**src/rtl/seri_pkg.sv**
```systemverilog
// Shared state encoding and line-level default for the serial transceiver.
package seri_pkg;

    typedef enum logic [2:0] {
        IDLE,
        START,
        DATA,
        PARITY,
        STOP
    } seri_state_e;

    localparam logic IDLE_LVL_DEF = 1'b1;

endpackage

```
**src/rtl/seri_verici.sv**
```systemverilog
// Serial transmitter: start bit, DATA_W bits LSB first, optional even parity, stop bit.
// Parity is inserted only when SERI_ALICI_VERICI_PARITY_EN is defined.
module seri_verici
    import seri_pkg::*;
#(
    parameter int   DATA_W   = 3,
    parameter logic IDLE_LVL = IDLE_LVL_DEF
) (
    input  logic              clk,
    input  logic              rst_n,
    input  logic              tx_start,
    input  logic [DATA_W-1:0] tx_data,
    output logic              tx,
    output logic              tx_busy
);

    localparam int              CNT_W    = $clog2(DATA_W + 1);
    localparam logic [CNT_W-1:0] LAST_BIT = CNT_W'(DATA_W - 1);

    seri_state_e       state_q, state_d;
    logic [DATA_W-1:0] shift_q, shift_d;
    logic [CNT_W-1:0]  cnt_q, cnt_d;
`ifdef SERI_ALICI_VERICI_PARITY_EN
    logic              par_q, par_d;
`endif

    always_ff @(posedge clk or negedge rst_n) begin
        if (!rst_n) begin
            state_q <= IDLE;
            shift_q <= '0;
            cnt_q   <= '0;
`ifdef SERI_ALICI_VERICI_PARITY_EN
            par_q   <= 1'b0;
`endif
        end else begin
            state_q <= state_d;
            shift_q <= shift_d;
            cnt_q   <= cnt_d;
`ifdef SERI_ALICI_VERICI_PARITY_EN
            par_q   <= par_d;
`endif
        end
    end

    // Line level and busy are decoded from state so reset forces idle immediately.
    always_comb begin
        state_d = state_q;
        shift_d = shift_q;
        cnt_d   = cnt_q;
`ifdef SERI_ALICI_VERICI_PARITY_EN
        par_d   = par_q;
`endif
        tx      = IDLE_LVL;
        tx_busy = 1'b1;
        case (state_q)
            IDLE: begin
                tx_busy = 1'b0;
                if (tx_start) begin
                    shift_d = tx_data;
                    cnt_d   = '0;
`ifdef SERI_ALICI_VERICI_PARITY_EN
                    par_d   = ^tx_data;
`endif
                    state_d = START;
                end
            end
            START: begin
                tx      = ~IDLE_LVL;
                state_d = DATA;
            end
            DATA: begin
                tx      = shift_q[0];
                shift_d = shift_q >> 1;
                if (cnt_q == LAST_BIT) begin
`ifdef SERI_ALICI_VERICI_PARITY_EN
                    state_d = PARITY;
`else
                    state_d = STOP;
`endif
                end else begin
                    cnt_d = cnt_q + CNT_W'(1);
                end
            end
`ifdef SERI_ALICI_VERICI_PARITY_EN
            PARITY: begin
                tx      = par_q;
                state_d = STOP;
            end
`endif
            STOP: begin
                state_d = IDLE;
            end
            default: begin
                state_d = IDLE;
            end
        endcase
    end

endmodule

```
**src/rtl/seri_alici_verici.sv**
```systemverilog
// Serial transceiver top: transmitter sub-module plus the receiver FSM.
// Define SERI_ALICI_VERICI_PARITY_EN to add an even-parity bit to every frame.
module seri_alici_verici
    import seri_pkg::*;
#(
    parameter int   DATA_W   = 3,
    parameter logic IDLE_LVL = IDLE_LVL_DEF
) (
    input  logic              clk,
    input  logic              rst_n,
    input  logic              rx,
    input  logic              rx_en,
    input  logic              tx_start,
    input  logic [DATA_W-1:0] tx_data,
    output logic              tx,
    output logic              tx_busy,
    output logic [DATA_W-1:0] rx_data,
    output logic              rx_valid,
    output logic              rx_err
);

    localparam int              CNT_W    = $clog2(DATA_W + 1);
    localparam logic [CNT_W-1:0] LAST_BIT = CNT_W'(DATA_W - 1);

    seri_verici #(
        .DATA_W   (DATA_W),
        .IDLE_LVL (IDLE_LVL)
    ) u_verici (
        .clk      (clk),
        .rst_n    (rst_n),
        .tx_start (tx_start),
        .tx_data  (tx_data),
        .tx       (tx),
        .tx_busy  (tx_busy)
    );

    seri_state_e       rx_state_q, rx_state_d;
    logic [DATA_W-1:0] rx_shift_q, rx_shift_d;
    logic [CNT_W-1:0]  rx_cnt_q, rx_cnt_d;
    logic [DATA_W-1:0] rx_data_q, rx_data_d;
    logic              rx_valid_q, rx_valid_d;
    logic              rx_err_q, rx_err_d;
    logic              frame_ok;
`ifdef SERI_ALICI_VERICI_PARITY_EN
    logic              rx_par_err_q, rx_par_err_d;
`endif

    always_ff @(posedge clk or negedge rst_n) begin
        if (!rst_n) begin
            rx_state_q   <= IDLE;
            rx_shift_q   <= '0;
            rx_cnt_q     <= '0;
            rx_data_q    <= '0;
            rx_valid_q   <= 1'b0;
            rx_err_q     <= 1'b0;
`ifdef SERI_ALICI_VERICI_PARITY_EN
            rx_par_err_q <= 1'b0;
`endif
        end else begin
            rx_state_q   <= rx_state_d;
            rx_shift_q   <= rx_shift_d;
            rx_cnt_q     <= rx_cnt_d;
            rx_data_q    <= rx_data_d;
            rx_valid_q   <= rx_valid_d;
            rx_err_q     <= rx_err_d;
`ifdef SERI_ALICI_VERICI_PARITY_EN
            rx_par_err_q <= rx_par_err_d;
`endif
        end
    end

    // The start bit is consumed in IDLE, so the receiver never visits START.
    always_comb begin
        rx_state_d = rx_state_q;
        rx_shift_d = rx_shift_q;
        rx_cnt_d   = rx_cnt_q;
        rx_data_d  = rx_data_q;
        rx_valid_d = 1'b0;
        rx_err_d   = 1'b0;
`ifdef SERI_ALICI_VERICI_PARITY_EN
        rx_par_err_d = rx_par_err_q;
        frame_ok     = (rx == IDLE_LVL) && !rx_par_err_q;
`else
        frame_ok     = (rx == IDLE_LVL);
`endif
        if (!rx_en) begin
            rx_state_d = IDLE;
        end else begin
            case (rx_state_q)
                IDLE: begin
                    if (rx == ~IDLE_LVL) begin
                        rx_cnt_d   = '0;
                        rx_state_d = DATA;
                    end
                end
                DATA: begin
                    rx_shift_d = (rx_shift_q >> 1) | (DATA_W'(rx) << (DATA_W - 1));
                    if (rx_cnt_q == LAST_BIT) begin
`ifdef SERI_ALICI_VERICI_PARITY_EN
                        rx_state_d = PARITY;
`else
                        rx_state_d = STOP;
`endif
                    end else begin
                        rx_cnt_d = rx_cnt_q + CNT_W'(1);
                    end
                end
`ifdef SERI_ALICI_VERICI_PARITY_EN
                PARITY: begin
                    rx_par_err_d = rx ^ (^rx_shift_q);
                    rx_state_d   = STOP;
                end
`endif
                STOP: begin
                    if (frame_ok) begin
                        rx_data_d  = rx_shift_q;
                        rx_valid_d = 1'b1;
                    end else begin
                        rx_err_d = 1'b1;
                    end
                    rx_state_d = IDLE;
                end
                default: begin
                    rx_state_d = IDLE;
                end
            endcase
        end
    end

    assign rx_data  = rx_data_q;
    assign rx_valid = rx_valid_q;
    assign rx_err   = rx_err_q;

endmodule
```
**config.mk**
```make
export PLATFORM = ihp-sg13g2
export DESIGN_NAME = seri_alici_verici
export DESIGN_NICKNAME = d
export VERILOG_FILES = /design/src/rtl/seri_pkg.sv /design/src/rtl/seri_verici.sv /design/src/rtl/seri_alici_verici.sv
export SDC_FILE = /design/constraint.sdc
export NUM_CORES = 1
export LEC_CHECK = 0
export ABC_CLOCK_PERIOD_IN_PS = 800
export BUFFER_PORTS_ARGS = -buffer_cell sg13g2_buf_4
export CAP_MARGIN = 20
export CORE_AREA = 18 18 81 84
export DETAILED_ROUTE_END_ITERATION = 8
export DIE_AREA = 0 0 99 102
export GPL_ROUTABILITY_DRIVEN = 0
export GPL_TIMING_DRIVEN = 0
export PLACE_DENSITY = 0.67
export SLEW_MARGIN = 30
export SYNTH_ARGS = -nofsm -noshare
export SYNTH_HDL_FRONTEND = slang
export SYNTH_SLANG_ARGS = --single-unit
```
**constraint.sdc**
```tcl
create_clock -name clk -period 0.8 [get_ports clk]
set_clock_uncertainty 0.15 [all_clocks]
set_input_delay 0.08 -clock clk [delete_from_list [all_inputs] [get_ports clk]]
set_output_delay 0.08 -clock clk [all_outputs]
set_load 0.05 [all_outputs]
```
==> impl_metrics.yaml, run 1 <==
clock_network:
  htreeDepth: 2
  cts_tree: "built"
  holdBufCountCts: 3
  cts_num_sinks: 20
  insertion_delay_ps: 200
  root_buffer: "buf_2"
  cts.clk_slew.worst_paths_ps: 70
  clockBufferDepth: 2
  numCtsBuffers: 5
layout:
  drive_gt1_frac: 0.320
  final_common_cell: "buf_1"
  fin_util: 0.559
  syn_to_final_growth_pct: 37.7
  n_antenna_cell: 0
  final_cell_mix: "buf_1, dfrbpq_1, buf_4, o21ai_1, buf_8"
  fin_nets: 135
logic_synthesis:
  synth_area_leaders: "dfrbpq_1, mux2_1, o21ai_1, nor2b_1, nand2b_1"
  synthCells: 82
  synth_cell_types: 21
  synth_top_area_cell: "dfrbpq_1"
  synth_warnings: 1
  syn_nets: 90
  synth.top_cell.area_share: 0.602
  synth_seq_area_share: 0.602
  syn_avg_cell_area_sq_um: 19.8
  synth-seq-cells: 20
  syn_area_sq_um: 1630
floorplanning:
  core_sq_um: 4010
  die_height_microns: 102
  die_x_microns: 99
  ioPinCount: 15
  dieArea_sq_um: 10100
  num_tap_cells: 0
  start_util: 0.406
  rows: 17
timing:
  tightest_slew_ps: 231
  worst_hold_slack_ps: -79.5
  fmax_ghz: 0.959
  drv_slew: 0
  rsz0062_at_grt: "true"
  hold_viol_final: 2
  finalWorstSetupSlack_ps: -242
  timing.slew.headroom: 0.908
  setup_viol: 19
  drv_fanout: 0
  fin_crit_sh: 1.30
  period_needed_ps: 1040
critical_path:
  path_class: "reg -> out"
  end_kind: "output pin"
  cp.arrival_ps: 810
  cp_max_fo: 3
  cp.required_ps: 570
  start_kind: "flop"
power:
  internal_power_mw: 2.64
  power_switching_mw: 0.943
  peakVddDrop_uv: 7290
  power_frac_comb: 0.341
  p_clk_frac: 0.110
  swShare: 0.263
  p_seq_frac: 0.549
  fin_total_pwr_mw: 3.58
  leakage_nw: 124
  power_density_nw_per_um2: 1600
detailed_routing:
  wl_mm: 2.87
  drc: 0
  avgRoutedWirePerCell_microns: 22.4
  avgViaCountPerCell: 5.56
  num_vias: 712
  drt-initial-drc-count: 44
  first_pass_iters: 4
  ant_nets: 0
hold_path:
  hold_path_class: "in -> reg"
outcome:
  outcome: "finished with violations"
  violations: "negative hold slack, negative setup slack"
placed_design:
  hpwl_mm: 1.91
  port_buffers: 14
  post-place-ws_ps: -274
grt:
  grt_max_degree: 9
  grt_overflow: 0
  antenna_found_initial: 0
  grt_pass1_wl_mm: 4.82
  grt_pass1_vias: 776
  grtUsageTotal: 0.0461
flow_run:
  drv_cap: 0
-- worst paths after layout --
check | startpoint | to | slack, ps | cells past startpoint
setup / recovery | u_verici.state_q[0]$_DFFE_PN0P_ | tx | -240 | 4
min in group asynchronous | rst_n | u_verici.state_q[2]$_DFFE_PN0P_ | 100 | 2
hold reg to reg | u_verici.shift_q[2]$_DFFE_PN0P_ | u_verici.shift_q[2]$_DFFE_PN0P_ | 170 | 2
max in group asynchronous | rst_n | rx_state_q[2]$_DFFE_PN0P_ | 80 | 3
hold / removal | rx_en | rx_err$_DFF_PN0_ | -80 | 3
setup reg to reg | u_verici.state_q[0]$_DFFE_PN0P_ | u_verici.shift_q[1]$_DFFE_PN0P_ | -230 | 6
-- kinds of logic after synthesis --
group / synth area share
AND/OR/NAND/NOR: 0.200
buffers and inverters: 0.0256
multiplexers: 0.0780
flip-flops: 0.602
AO/OA/AOI/OAI: 0.0948
-- final cells by class --
cell class	instances	area, sq um
fill	228	1770
sequential	20	989
multi-input combinational	56	633
timing repair buffer	39	524
clock buffer	8	67.1
inverter	5	27.2
-- repair_timing --
| action | in CTS | in global routing |
|---|---|---|
| resized for setup | 14 | 7 |
| hold endpoints to repair | 4 | 2 |
| endpoints found under the setup margin | 19 | 24 |
| pin swaps | 5 | 6 |
| gates cloned | 0 | 0 |
| setup buffers | 14 | 13 |
-- worst max-delay path: stages, from the launching register on --
cell	delay, ps
dfrbpq_2	200
nand2b_1	100
o21ai_1	110
nand2b_1	100
buf_8	110
-- cells in the mapped netlist (all sizes together) --
master,n
a21o,2
a21oi,2
a221oi,2
and3,2
buf,1
dfrbpq,20
inv,5
mux2,7
nand2,4
nand2b,6
nand3b,2
nand4,1
nor2,3
nor2b,7
nor3,5
o21ai,9
or2,4
-- flip-flops by register name, indices dropped and copies added, names as in the netlist --
register          cells
rx_data               3
rx_shift_q            3
u_verici.shift_q      3
u_verici.state_q      3
rx_cnt_q              2
rx_state_q            2
u_verici.cnt_q        2
rx_err                1
rx_valid              1
-- metrics by stage --
step	std cells	hold slack, ps	setup TNS (ps)	area, sq um
floorplan	82	-11.9	-195	1640
global placement	96	81.5	-840	1850
detailed placement	100	90.6	-3600	1880
CTS	124	-69.7	-1640	2170
global route	128	-83.9	-3460	2240
finish	128	-79.5	-2220	2240
-- power by group through the flow --
stage / combinational (mW) / sequential [mW] / clock, mW
2_1_floorplan: 0.617 / 2.00 / 0
3_3_place_gp: 0.900 / 1.97 / 0
3_5_place_dp: 0.941 / 1.98 / 0
4_1_cts: 1.14 / 1.96 / 0.397
5_1_grt: 1.35 / 1.99 / 0.439
6_report: 1.22 / 1.96 / 0.394
-- per-layer routing --
layer / routed length, microns / vias up / GRT usage
Metal1: - / 390 / -
Metal2: 1710 / 308 / 0.128
Metal3: 1110 / 14 / 0.0621
Metal4: 60 / 0 / 0.00141
Metal5: 0 / - / 0
Note: power is estimated with default switching activity, not from simulation.
==> run 2, diff against run 1 <==
--- a/config.mk
+++ b/config.mk
@@ -7,3 +7,2 @@
 export LEC_CHECK = 0
-export ABC_CLOCK_PERIOD_IN_PS = 800
 export BUFFER_PORTS_ARGS = -buffer_cell sg13g2_buf_4
==> constraint.sdc (replaced) <==
create_clock -name clk -period 0.8 [get_ports clk]
set_clock_uncertainty 0.15 [all_clocks]
set_input_delay 0.04 -clock clk [delete_from_list [all_inputs] [get_ports clk]]
set_output_delay 0.04 -clock clk [all_outputs]
set_load 0.05 [all_outputs]
==> impl_metrics.yaml, run 2 (same netlist as run 1, synthesis figures left out) <==
outcome:
  outcome: "finished with violations"
  violations: "negative hold slack, negative setup slack"
critical_path:
  cp.required_ps: 610
  path_class: "reg -> out"
  path_cells: "nand2b_1 > o21ai_1 > nand2b_1 > buf_8"
  cp_max_fo: 4
  start_kind: "flop"
  cp_common_cell: "nand2b_1"
  critical_path.max_stage_delay_ps: 200
  rr_worst_depth: 4
  cpMaxStageDelayCell: "dfrbpq_2"
  cp.arrival_ps: 780
  end_kind: "output pin"
grt:
  antenna_found_initial: 0
  grt_pass1_wl_mm: 4.39
  grt_pass1_vias: 720
  grtUsageTotal: 0.0410
  grt_max_degree: 9
  grt_overflow: 0
detailed_routing:
  first_pass_iters: 4
  avgRoutedWirePerCell_microns: 21.8
  wl_metal3_mm: 1.05
  dr_wl_metal4_microns: 39
  ant_nets: 0
  num_vias: 711
  wirelength_metal2_mm: 1.64
  wl_mm: 2.73
  drc: 0
  drt-initial-drc-count: 64
  avgViaCountPerCell: 5.69
placed_design:
  port_buffers: 14
  dp_cells: 100
  dpl_cell_area_sq_um: 1870
  hpwl_mm: 1.94
  post-place-ws_ps: -287
floorplanning:
  rows: 17
  ioPinCount: 15
  start_util: 0.406
  core_sq_um: 4010
  die_height_microns: 102
  die_x_microns: 99
  num_tap_cells: 0
  dieArea_sq_um: 10100
clock_network:
  htreeDepth: 2
  cts_num_sinks: 20
  cts_tree: "built"
  clockBufferDepth: 2
  insertion_delay_ps: 180
  cts.clk_slew.worst_paths_ps: 60
  numCtsBuffers: 5
  root_buffer: "buf_2"
timing:
  tightest_slew_ps: 225
  finalWorstSetupSlack_ps: -172
  hold_viol_final: 4
  rsz0062_at_grt: "true"
  drv_fanout: 0
  fmax_ghz: 1.03
  worst_hold_slack_ps: -97.2
  period_needed_ps: 972
  finalSetupTns_ps: -1870
  drv_slew: 0
  setup_viol: 20
  fin_crit_sh: 1.22
  timing.slew.headroom: 0.910
layout:
  final_common_cell: "buf_1"
  finalNonFillerCells: 125
  drive_gt1_frac: 0.328
  syn_to_final_growth_pct: 33.2
  final_cell_mix: "buf_1, buf_4, dfrbpq_1, o21ai_1, buf_2"
  n_antenna_cell: 0
  fill_cells: 227
  fin_nets: 132
  final_area_sq_um: 2170
flow_run:
  drv_cap: 0
hold_path:
  hold_depth: 3
  hold_path_class: "in -> reg"
power:
  power_density_nw_per_um2: 1630
  leakage_nw: 129
  peakVddDrop_uv: 9490
-- run 2: timing repair --
action / CTS / global route
endpoints found under the hold margin: 8 / 6
resized for setup: 8 / 11
setup endpoints to repair: 18 / 19
setup buffers: 10 / 6
pin swaps: 13 / 7
hold buffers: 2 / 1
-- run 2: worst paths after layout --
kind	from	to	slack, ps
setup / recovery	u_verici.state_q[0]$_DFFE_PN0P_	tx	-170
hold / removal	rx_en	rx_err$_DFF_PN0_	-100
setup reg to reg	u_verici.state_q[2]$_DFFE_PN0P_	u_verici.shift_q[0]$_DFFE_PN0P_	-130
hold reg to reg	u_verici.state_q[2]$_DFFE_PN0P_	u_verici.state_q[1]$_DFFE_PN0P_	120
max in group asynchronous	rst_n	u_verici.shift_q[1]$_DFFE_PN0P_	140
min in group asynchronous	rst_n	u_verici.state_q[2]$_DFFE_PN0P_	60
-- run 2: power breakdown --
group	total [mW]	switching [mW]	internal, mW
logic	1.19	0.552	0.642
clock network	0.362	0.196	0.166
registers	1.98	0.161	1.81
total	3.53	0.910	2.62
-- run 2: metal layers --
metal	up-vias	global-route usage	share of wire
Metal5	-	0	0
Metal2	314	0.114	0.60
Metal4	0	0	0.014
Metal1	382	-	-
Metal3	15	0.0557	0.39
-- run 2: metrics by stage --
| step | power, mW | util | hold WS, ps |
|---|---|---|---|
| after floorplan | 2.62 | - | -51.9 |
| after global placement | 2.86 | 0.460 | 43.0 |
| after detailed placement | 2.92 | 0.467 | 44.5 |
| after CTS | 3.38 | 0.515 | -155 |
| after global routing | 3.71 | 0.541 | -88.5 |
| final | 3.53 | 0.541 | -97.2 |
-- run 2: layout make-up --
| class | count | area [sq um] | area share |
|---|---|---|---|
| clock buffers | 8 | 67.1 | 0.0310 |
| inverters | 5 | 27.2 | 0.0126 |
| flip-flops and latches | 20 | 992 | 0.458 |
| multi-input cells | 56 | 628 | 0.290 |
| repair buffers | 36 | 454 | 0.209 |
-- run 2: worst max-delay path, delay by kind of cell, from the launching register on --
| kind | cells | cell delay (ps) |
|---|---|---|
| AO/OA/AOI/OAI | 1 | 100 |
| AND/OR/NAND/NOR | 2 | 190 |
| buffers and inverters | 1 | 100 |
| flip-flops | 1 | 200 |
==> run 3, diff against run 2 <==
CAP_MARGIN = unset   (was 20)
MAX_ROUTING_LAYER = Metal4   (was unset)
==> impl_metrics.yaml, run 3 (same netlist as run 1, synthesis figures left out) <==
power:
  peakVddDrop_uv: 9340
  swShare: 0.259
  fin_total_pwr_mw: 3.57
  p_clk_frac: 0.102
  p_seq_frac: 0.553
  power_switching_mw: 0.922
  leakage_nw: 128
  power_frac_comb: 0.345
  internal_power_mw: 2.64
  power_density_nw_per_um2: 1630
clock_network:
  cts_tree: "built"
  root_buffer: "buf_2"
  insertion_delay_ps: 180
  cts.clk_slew.worst_paths_ps: 60
  htreeDepth: 2
  numCtsBuffers: 5
  clockBufferDepth: 2
  cts_num_sinks: 20
critical_path:
  cp.arrival_ps: 780
  end_kind: "output pin"
  cp_max_fo: 4
  cp.required_ps: 610
  path_class: "reg -> out"
  rr_worst_depth: 5
  start_kind: "flop"
detailed_routing:
  first_pass_iters: 4
  drc: 0
  drt-initial-drc-count: 59
  num_vias: 708
  wl_mm: 2.78
  avgViaCountPerCell: 5.57
  ant_nets: 0
  avgRoutedWirePerCell_microns: 21.9
layout:
  drive_gt1_frac: 0.339
  fin_util: 0.546
  final_cell_mix: "buf_1, buf_4, dfrbpq_1, o21ai_1, buf_2"
  finalNonFillerCells: 127
  final_area_sq_um: 2190
  n_antenna_cell: 0
  final_common_cell: "buf_1"
  fin_nets: 134
  syn_to_final_growth_pct: 34.4
grt:
  grtUsageTotal: 0.0569
  antenna_found_initial: 0
  grt_pass1_wl_mm: 4.43
  grt_max_degree: 9
  grt_overflow: 0
  grt_pass1_vias: 724
timing:
  drv_slew: 0
  finalWorstSetupSlack_ps: -172
  hold_viol_final: 4
  drv_fanout: 0
  timing.slew.headroom: 0.910
  fmax_ghz: 1.03
  rsz0062_at_grt: "true"
  period_needed_ps: 972
  worst_hold_slack_ps: -95.6
  tightest_slew_ps: 226
  setup_viol: 19
  fin_crit_sh: 1.22
placed_design:
  dpl_cell_area_sq_um: 1870
  port_buffers: 14
  hpwl_mm: 1.94
  dp_cells: 100
outcome:
  violations: "negative hold slack, negative setup slack"
  outcome: "finished with violations"
floorplanning:
  die_height_microns: 102
  num_tap_cells: 0
  dieArea_sq_um: 10100
  core_sq_um: 4010
  ioPinCount: 15
  rows: 17
  die_x_microns: 99
  start_util: 0.406
flow_run:
  drv_cap: 0
hold_path:
  hold_path_class: "in -> reg"
  hold_depth: 3
-- run 3: changes by cell type in the layout (fill, tap and decap cells not counted) --
cell and change:
buf_1 +1, buf_2 +1, nor2b_1 -1, nor2b_2 +1
-- run 3: worst paths after layout --
kind,end,slack (ps),start
min reg2reg,rx_state_q[2]$_DFFE_PN0P_,120,rx_cnt_q[0]$_DFFE_PN0P_
max reg2reg,u_verici.cnt_q[1]$_DFFE_PN0P_,-140,u_verici.state_q[0]$_DFFE_PN0P_
max,tx,-170,u_verici.state_q[0]$_DFFE_PN0P_
min in group asynchronous,u_verici.state_q[2]$_DFFE_PN0P_,70,rst_n
max in group asynchronous,u_verici.shift_q[1]$_DFFE_PN0P_,130,rst_n
min,rx_err$_DFF_PN0_,-100,rx_en
-- run 3: cell type report --
cell class / instances / area [sq um]
fillers: 227 / 1820
flip-flops and latches: 20 / 992
multi-input cells: 56 / 631
repair buffers: 38 / 470
clock buffers: 8 / 67.1
inverters: 5 / 27.2
-- run 3: per-layer routing --
| layer | wire, microns | GRT usage | vias up |
|---|---|---|---|
| Metal1 | - | - | 386 |
| Metal5 | 0 | - | - |
| Metal3 | 1030 | 0.0554 | 10 |
| Metal2 | 1720 | 0.116 | 312 |
| Metal4 | 30 | 0 | 0 |
-- run 3: what timing repair did --
item                                    4_1_cts  5_1_grt
hold buffers                                  2        1
endpoints found under the setup margin       18       19
setup buffers                                10        8
resized for setup                             8       13
endpoints found under the hold margin         8        6
pin swaps                                    13        7
-- run 3: critical path: stages, from the launching register on --
cell,delay (ps)
dfrbpq_2,200
nand2b_1,100
o21ai_1,100
nand2b_1,90
buf_8,100
-- run 3: power groups by stage --
stage / combinational (mW) / sequential (mW) / clock (mW)
4_1_cts: 1.04 / 1.97 / 0.375
5_1_grt: 1.33 / 2.00 / 0.415
6_report: 1.23 / 1.97 / 0.363
3_5_place_dp: 0.937 / 1.99 / 0
3_3_place_gp: 0.892 / 1.97 / 0
2_1_floorplan: 0.609 / 2.01 / 0
-- run 3: metrics by stage --
stage | setup slack [ps] | TNS (ps)
global route | -247 | -2680
global placement | -88.6 | -728
CTS | -165 | -1280
detailed placement | -287 | -2510
floorplan | -36.4 | -151
finish | -172 | -1920
